File: config.mk
export PLATFORM = asap7
export DESIGN_NAME = square
export DESIGN_NICKNAME = d
export VERILOG_FILES = /design/src/rtl/square_pkg.sv /design/src/rtl/square.sv
export SDC_FILE = /design/constraint.sdc
export NUM_CORES = 1
export LEC_CHECK = 0
export BUFFER_PORTS_ARGS = -buffer_cell BUFx2_ASAP7_75t_R
export CAP_MARGIN = 40
export CORE_MARGIN = 0.5
export CORE_UTILIZATION = 40
export CORNER = BC
export DETAILED_ROUTE_END_ITERATION = 16
export GPL_TIMING_DRIVEN = 0
export MAX_ROUTING_LAYER = M5
export PLACE_DENSITY = 0.62
export SYNTH_ARGS = -nofsm -noshare
export SYNTH_HDL_FRONTEND = slang
export SYNTH_SLANG_ARGS = --single-unit
File: constraint.sdc
# times in ps, capacitances in fF
create_clock -name clk -period 650 [get_ports clk]
set_input_delay 97.5 -clock clk [delete_from_list [all_inputs] [get_ports clk]]
set_output_delay 97.5 -clock clk [all_outputs]
set_load 1 [all_outputs]
File: src/rtl/square_pkg.sv
// Shared fixed-point definitions for the square and square-root units:
// default Q-format split and the 2-bit FSM state encoding both units expose.
`timescale 1ns/1ps
package square_pkg;

  localparam int FXP_IL = 4;
  localparam int FXP_FL = 16;

  typedef enum logic [1:0] {
    ST_IDLE    = 2'b00,
    ST_BUSY    = 2'b01,
    ST_DONE    = 2'b10,
    ST_ILLEGAL = 2'b11
  } fxp_state_e;

endpackage

File: src/rtl/square.sv
// Unsigned fixed-point squarer: x*x by sequential shift-add (one multiplier bit
// per cycle), then round-half-up to QIL.FL with saturation.
`timescale 1ns/1ps
module square
  import square_pkg::*;
#(
  parameter int IL = FXP_IL,
  parameter int FL = FXP_FL
) (
  input  logic              clk,
  input  logic              reset,
  input  logic [IL+FL-1:0]  in,
  input  logic              input_ready,
  input  logic              output_taken,
  output logic [IL+FL-1:0]  out,
  output logic [1:0]        state,
  output logic              done,
  output logic              overflow
);

  localparam int W  = IL + FL;
  localparam int PW = 2 * W;
  localparam int CW = $clog2(W + 1);
  localparam int RW = PW - FL + 1;

  // Handshake: input_ready is an operand-valid strobe honoured only in IDLE
  // (the operand is latched on that edge); output_taken acknowledges the
  // result and is honoured only in DONE. Neither is queued in other states.

  fxp_state_e     state_q, state_d;
  logic [CW-1:0]  cnt_q, cnt_d;
  logic [PW-1:0]  mcand_q, mcand_d;
  logic [W-1:0]   mplier_q, mplier_d;
  logic [PW-1:0]  acc_q, acc_d;
  logic [W-1:0]   out_q, out_d;
  logic           ovf_q, ovf_d;

  logic [PW-1:0]  acc_sum;
  logic [PW:0]    biased;
  logic [RW-1:0]  rnd;
  logic           sat;

  // Adding half an LSB before truncation gives P>>FL plus P[FL-1].
  always_comb begin
    acc_sum = acc_q + (mplier_q[0] ? mcand_q : '0);
    biased  = {1'b0, acc_sum} + ((PW+1)'(1) << (FL - 1));
    rnd     = RW'(biased >> FL);
    sat     = |rnd[RW-1:W];
  end

  always_comb begin
    state_d  = state_q;
    cnt_d    = cnt_q;
    mcand_d  = mcand_q;
    mplier_d = mplier_q;
    acc_d    = acc_q;
    out_d    = out_q;
    ovf_d    = ovf_q;
    case (state_q)
      ST_IDLE: begin
        if (input_ready) begin
          state_d  = ST_BUSY;
          mcand_d  = PW'(in);
          mplier_d = in;
          acc_d    = '0;
          cnt_d    = '0;
        end
      end
      ST_BUSY: begin
        acc_d    = acc_sum;
        mcand_d  = mcand_q << 1;
        mplier_d = mplier_q >> 1;
        cnt_d    = cnt_q + CW'(1);
        if (cnt_q == CW'(W - 1)) begin
          state_d = ST_DONE;
          out_d   = sat ? '1 : rnd[W-1:0];
          ovf_d   = sat;
        end
      end
      ST_DONE: begin
        if (output_taken) begin
          state_d  = ST_IDLE;
          cnt_d    = '0;
          mcand_d  = '0;
          mplier_d = '0;
          acc_d    = '0;
          out_d    = '0;
          ovf_d    = 1'b0;
        end
      end
      default: begin
        state_d  = ST_IDLE;
        cnt_d    = '0;
        mcand_d  = '0;
        mplier_d = '0;
        acc_d    = '0;
        out_d    = '0;
        ovf_d    = 1'b0;
      end
    endcase
  end

  always_ff @(posedge clk or negedge reset) begin
    if (!reset) begin
      state_q  <= ST_IDLE;
      cnt_q    <= '0;
      mcand_q  <= '0;
      mplier_q <= '0;
      acc_q    <= '0;
      out_q    <= '0;
      ovf_q    <= 1'b0;
    end else begin
      state_q  <= state_d;
      cnt_q    <= cnt_d;
      mcand_q  <= mcand_d;
      mplier_q <= mplier_d;
      acc_q    <= acc_d;
      out_q    <= out_d;
      ovf_q    <= ovf_d;
    end
  end

  // Result is gated by state so no partial value can ever leak onto out.
  assign state    = state_q;
  assign done     = (state_q == ST_DONE);
  assign out      = done ? out_q : '0;
  assign overflow = done & ovf_q;

endmodule

==> impl_metrics.toml, run 1 <==
[global_route]
grt_pass1_wl_mm = 6.169
grt_max_degree = 56
grtUsageTotal_pct = 14.20
grt.overflow.total = 0
grt_pass1_vias = 11150

[placement]
dp.cells = 1537
gp_congestion = 0.7088
dp_hpwl_mm = 3.192
placed_area_sq_um = 178.7
io_buffer_count = 47

[sta]
relSlewSlack_pct = 54.44
min_period_ps = 611.7
clock_skew_ps = 5.304
fmax_ghz = 1.635
hold_slack_ps = 37.19
rsz0062_at_grt = "false"
hold_viol = 0
fin_crit_sh_pct = 94.11
maxSlewViolCount = 0
finalSetupTns_ps = 0
tightest_slew_ps = 145.8
setup_viol = 0

[logic_synthesis]
yosysMostFrequentCell = "DFFASRHQNx1"
netlist_area_sq_um = 164.7
synth_comb_area_leader = "compound AO/OA/AOI/OAI gates"
synth-main-ff-cell = "DFFASRHQNx1"
yosys.area_share.simple_pct = 21.52
synthCells = 1211
yosysUniqueCellTypes = 47
synth_xor_area_share_pct = 10.42
synth_top_area_share_pct = 29.46
synth-compound-area-share_pct = 28.74
ys_warn_count = 1
yosysSeqAreaShare_pct = 29.46
yosys.area.top_type = "DFFASRHQNx1"
synthTopCellsByArea = "DFFASRHQNx1 29%, XNOR2x2 6.7%, AO21x1 5.1%, NOR2x1 4.2%, OAI22x1 4.2%"
synth_commonest_cells = "128 x DFFASRHQNx1, 97 x INVx1, 96 x AO21x1"
synthArstFlopShare_pct = 100.0
syn-mean-instance-area_sq_um = 0.1360
ys_seq_elements = 128
yosys.area_share.adder_pct = 1.956

[cts]
cts_buffers = 17
post_cts.repair.setup_buffers = 0
ctsLongestPathBuffers = 2
path_clk_slew_ps = 15
cts.sinks = 128
cts.repair.resized = 0
clk_latency_ps = 66
cts_max_level = 4
cts_hold_buf = 0
cts_tree = "built"
clockRootBuffer = "BUFx4"

[routing]
wl_per_cell_microns = 2.616
wl_m2_mm = 1.590
top_layer = "M5"
dr_wl_m3_mm = 2.199
num_vias = 12430
wl_mm = 4.102
dr_wl_m4_microns = 256
drt_iter0_markers = 374
vias_per_cell = 7.929
ant_nets = 0
drc_errors = 0
firstDrtPassIters = 4

[worst_setup_path]
cp.arrival_ps = 669
end_kind = "register"
cp_max_fo = 10
critical_path_class = "register to register"
cp.required_ps = 708
critPathLaunchType = "register"
reg2reg_depth = 23

[power_and_ir_drop]
ir_worst_vdd_uv = 2233
leakage_nw = 107.0
powerDensity_nw_per_um2 = 10800
power_mw = 1.985

[floorplan]
dieArea_sq_um = 453.3
die_height_microns = 21.29
rows = 75
io_pins = 48
start_util_pct = 40.16
core-area_sq_um = 410.1
die_w_microns = 21.29

[min_path]
hold_class = "input pin to register"
whs_path_depth = 2

[final_layout]
nNetsFinal = 1431
final_cell_count_no_fill = 1568
diodes = 0
design_area_sq_um = 183.9
layout-drive-gt1-share_pct = 37.59
area_growth_pct = 11.63

[run]
max-cap-violations = 0

[outcome]
status = "complete, no violations"
[cell type report]
cell class,count,area (sq um)
buffer,105,8.646
sequential,128,48.52
fill,2119,226.2
timing repair buffer,49,4.082
tie,128,5.599
multi-input combinational,879,103.2
inverter,98,4.316
clock inverter,7,0.5832
clock buffer,24,4.564
tap,150,4.374
[state kept, by name, indices dropped and copies added (netlist names)]
| signal | flops |
|---|---|
| state | 2 |
| mplier_q | 20 |
| out_q | 20 |
| ovf_q | 1 |
| mcand_q | 40 |
| acc_q | 40 |
| cnt_q | 5 |
[cell families (layout without fill, tap and decap cells)]
kind of cell | count (synthesis) | in the layout
DFF | 128 | 128
AOI/OAI and AO/OA | 366 | 366
adders and majority gates | 24 | 24
xor gates and xnor gates | 107 | 107
buffers and inverters | 203 | 283
other | 1 | 128
and+or+nand+nor | 382 | 382
[critical path, stage by stage (launching register included)]
cell,delay [ps]
DFFASRHQNx1,42
BUFx6f,19
BUFx12f,16
BUFx6f,18
BUFx6f,20
BUFx3,25
BUFx2,33
OR3x1,18
INVx1,8
FAx1,29
NOR2x1,19
MAJx2,24
AO21x1,19
OA21x2,15
OA211x2,29
NAND3x1,15
AND4x1,39
AND5x2,40
AND5x2,43
AND2x4,24
AND3x1,19
AOI221x1,24
BUFx6f,24
OR3x1,20
[stage by stage]
| stage | util (%) | setup WS, ps |
|---|---|---|
| floorplan | - | 112.7 |
| global placement | 43.42 | 47.94 |
| detailed placement | 43.58 | 46.90 |
| CTS | 44.84 | 41.77 |
| global route | 44.84 | 19.97 |
| finish | 44.84 | 38.29 |
[layer usage]
| metal | track usage (%) | vias to the layer above |
|---|---|---|
| M3 | 24.17 | 611 |
| M5 | 1.972 | 0 |
| M6 | - | 0 |
| M7 | - | - |
| M1 | - | 4610 |
| M2 | 24.66 | 7157 |
| M4 | 1.988 | 55 |
[final timing paths]
check,endpoint,from,slack (ps)
max reg2reg,out_q[10],mplier_q[0],38
max,out_q[10],mplier_q[0],38
min in group asynchronous,out_q[10],reset,38
max in group asynchronous,mcand_q[2],reset,521
min,state[1],output_taken,37
min reg2reg,mcand_q[39],mcand_q[39],39
[power by group]
part	switching (mW)	internal [mW]
Sequential	0.0830	0.390
Clock	0.130	0.200
Combinational	0.647	0.536
Total	0.859	1.13
[cell usage in the layout, fill, tap and decap left out, types with 6 or more instances in the layout]
cell type / instances
AND2x2: 55
AND3x1: 51
AND4x1: 10
AO21x1: 96
AO221x1: 17
AO222x2: 39
AO22x1: 6
AO31x2: 12
AO32x1: 31
AOI211x1: 6
AOI21x1: 22
AOI221x1: 7
BUFx10: 16
BUFx2: 137
BUFx3: 7
BUFx6f: 6
DFFASRHQNx1: 128
INVx1: 97
MAJx2: 23
NAND2x1: 57
NOR2x1: 79
NOR3x1: 7
OA211x2: 20
OA21x2: 22
OAI21x1: 25
OAI22x1: 47
OR2x2: 51
OR3x1: 43
OR4x1: 14
TIEHIx1: 128
XNOR2x2: 69
XOR2x2: 38
No activity file was read; power rests on OpenSTA's default activity.
==> run 2, diff against run 1 <==
CORE_MARGIN = 3   (was 0.5)
==> run 2 against run 1 <==
- hold slack worse by 0.11 ps
- global-route usage is 5.0 points lower
- clock power is 1% higher
- cell count hardly changed
- critical path depth stayed put
- design area stayed put
- highest routed layer unchanged
- count of clock-buffer cells in the layout is 2 lower
- sequential power hardly changed
==> impl_metrics.toml, run 2 (synthesis results as in run 1) <==
[cts]
cts.repair.resized = 0
ctsLongestPathBuffers = 2
clockRootBuffer = "BUFx4"
clk_latency_ps = 68
cts_hold_buf = 0
cts.sinks = 128
cts_tree = "built"
cts_max_level = 4
cts_buffers = 17
path_clk_slew_ps = 12
post_cts.repair.setup_buffers = 0

[worst_setup_path]
regToRegEndpoint = "out_q[10]"
cp.required_ps = 710
critPathLaunchType = "register"
r2r_slack_ps = 35
cp_max_fo = 10
critical_path_class = "register to register"
end_kind = "register"
timing.rr.start = "mplier_q[0]"
reg2reg_depth = 23
cp.arrival_ps = 674

[sta]
fmax_ghz = 1.627
hold_slack_ps = 37.08
maxSlewViolCount = 0
setup_viol = 0
rsz0062_at_grt = "false"
finalSetupTns_ps = 0
fin_crit_sh_pct = 94.54
relSlewSlack_pct = 58.21
tightest_slew_ps = 133.7
clock_skew_ps = 5.976
min_period_ps = 614.5
hold_viol = 0

[floorplan]
core-area_sq_um = 404.6
rows = 74
io_pins = 48
start_util_pct = 40.71
die_w_microns = 26.29
dieArea_sq_um = 691.2
die_height_microns = 26.29

[global_route]
grt_pass1_vias = 10940
grt_max_degree = 54
grt.overflow.total = 0
grt_pass1_wl_mm = 6.272
grtUsageTotal_pct = 9.230

[power_and_ir_drop]
leakage_nw = 107.0
ir_worst_vdd_uv = 2544
powerDensity_nw_per_um2 = 10820

[routing]
ant_nets = 0
vias_per_cell = 7.919
num_vias = 12410
wl_per_cell_microns = 2.686
firstDrtPassIters = 4
drt_iter0_markers = 419
wl_mm = 4.209
drc_errors = 0

[min_path]
hold_class = "input pin to register"
whs_path_depth = 2
holdCritStartpoint = "output_taken"
holdPathEnd = "state[1]"

[final_layout]
final_cell_mix = "136 x BUFx2, 128 x DFFASRHQNx1, 128 x TIEHIx1"
area_growth_pct = 11.63
nNetsFinal = 1431
layout_commonest_cell = "BUFx2"
top_regs = "acc_q (40), mcand_q (40)"
diodes = 0
layout-drive-gt1-share_pct = 37.63

[placement]
dp_hpwl_mm = 3.291
gp_congestion = 0.6635
io_buffer_count = 47

[run]
max-cap-violations = 0

[outcome]
status = "complete, no violations"
## run 2: per-stage QoR
step,utilization (%),setup slack [ps],power (mW),area (sq um),std cells
after floorplan,-,112.7,1.491,170.3,1338
after global placement,43.99,47.34,1.642,178.0,1533
after detailed placement,44.16,46.76,1.651,178.6,1535
after CTS,45.44,37.82,1.986,183.9,1567
after global routing,45.44,18.29,2.050,183.9,1567
final,45.44,35.46,1.989,183.9,1567
## run 2: cell type report
class                   instances  area [sq um]
plain buffers                 105         8.646
clock buffers                  22         4.316
clock inverters                10        0.8894
fillers                      2081         220.7
inverters                      98         4.316
multi-input cells             879         103.2
flip-flops and latches        128         48.52
well taps                     148         4.316
tie cells                     128         5.599
repair buffers                 49         4.082
## run 2: where the power goes
part / internal (mW) / switching [mW]
logic: 0.536 / 0.648
clock network: 0.196 / 0.138
registers: 0.389 / 0.0819
## run 2: worst max-delay path by stage
| stage | startpoint | to | cells past startpoint |
|---|---|---|---|
| final | mplier_q[0] | out_q[10] | 23 |
| after global placement | mplier_q[0] | out_q[10] | 23 |
| after detailed placement | mplier_q[0] | out_q[14] | 23 |
| after floorplan | mplier_q[0] | out_q[0] | 23 |
| after CTS | mplier_q[0] | out_q[5] | 23 |
| after global routing | mplier_q[0] | out_q[9] | 23 |
## run 2: metal layers
layer / up-vias / routed length, microns / GRT usage, %
M1: 4611 / - / -
M7: - / 0 / -
M2: 7169 / 1665 / 15.77
M6: 0 / 0 / -
M5: 0 / 67 / 1.393
M3: 566 / 2166 / 15.10
M4: 63 / 309 / 1.920
## run 2: critical path, cell delays in order (launching register included)
cell and delay (ps):
DFFASRHQNx1 42, BUFx6f 19, BUFx12f 17, BUFx6f 18, BUFx6f 21, BUFx3 25, BUFx2 34, OR3x1 18
INVx1 8, FAx1 28, NOR2x1 19, MAJx2 24, AO21x1 19, OA21x2 16, OA211x2 29, NAND3x1 15
AND4x1 39, AND5x2 40, AND5x2 43, AND2x4 23, AND3x1 20, AOI221x1 24, BUFx6f 24, OR3x1 20
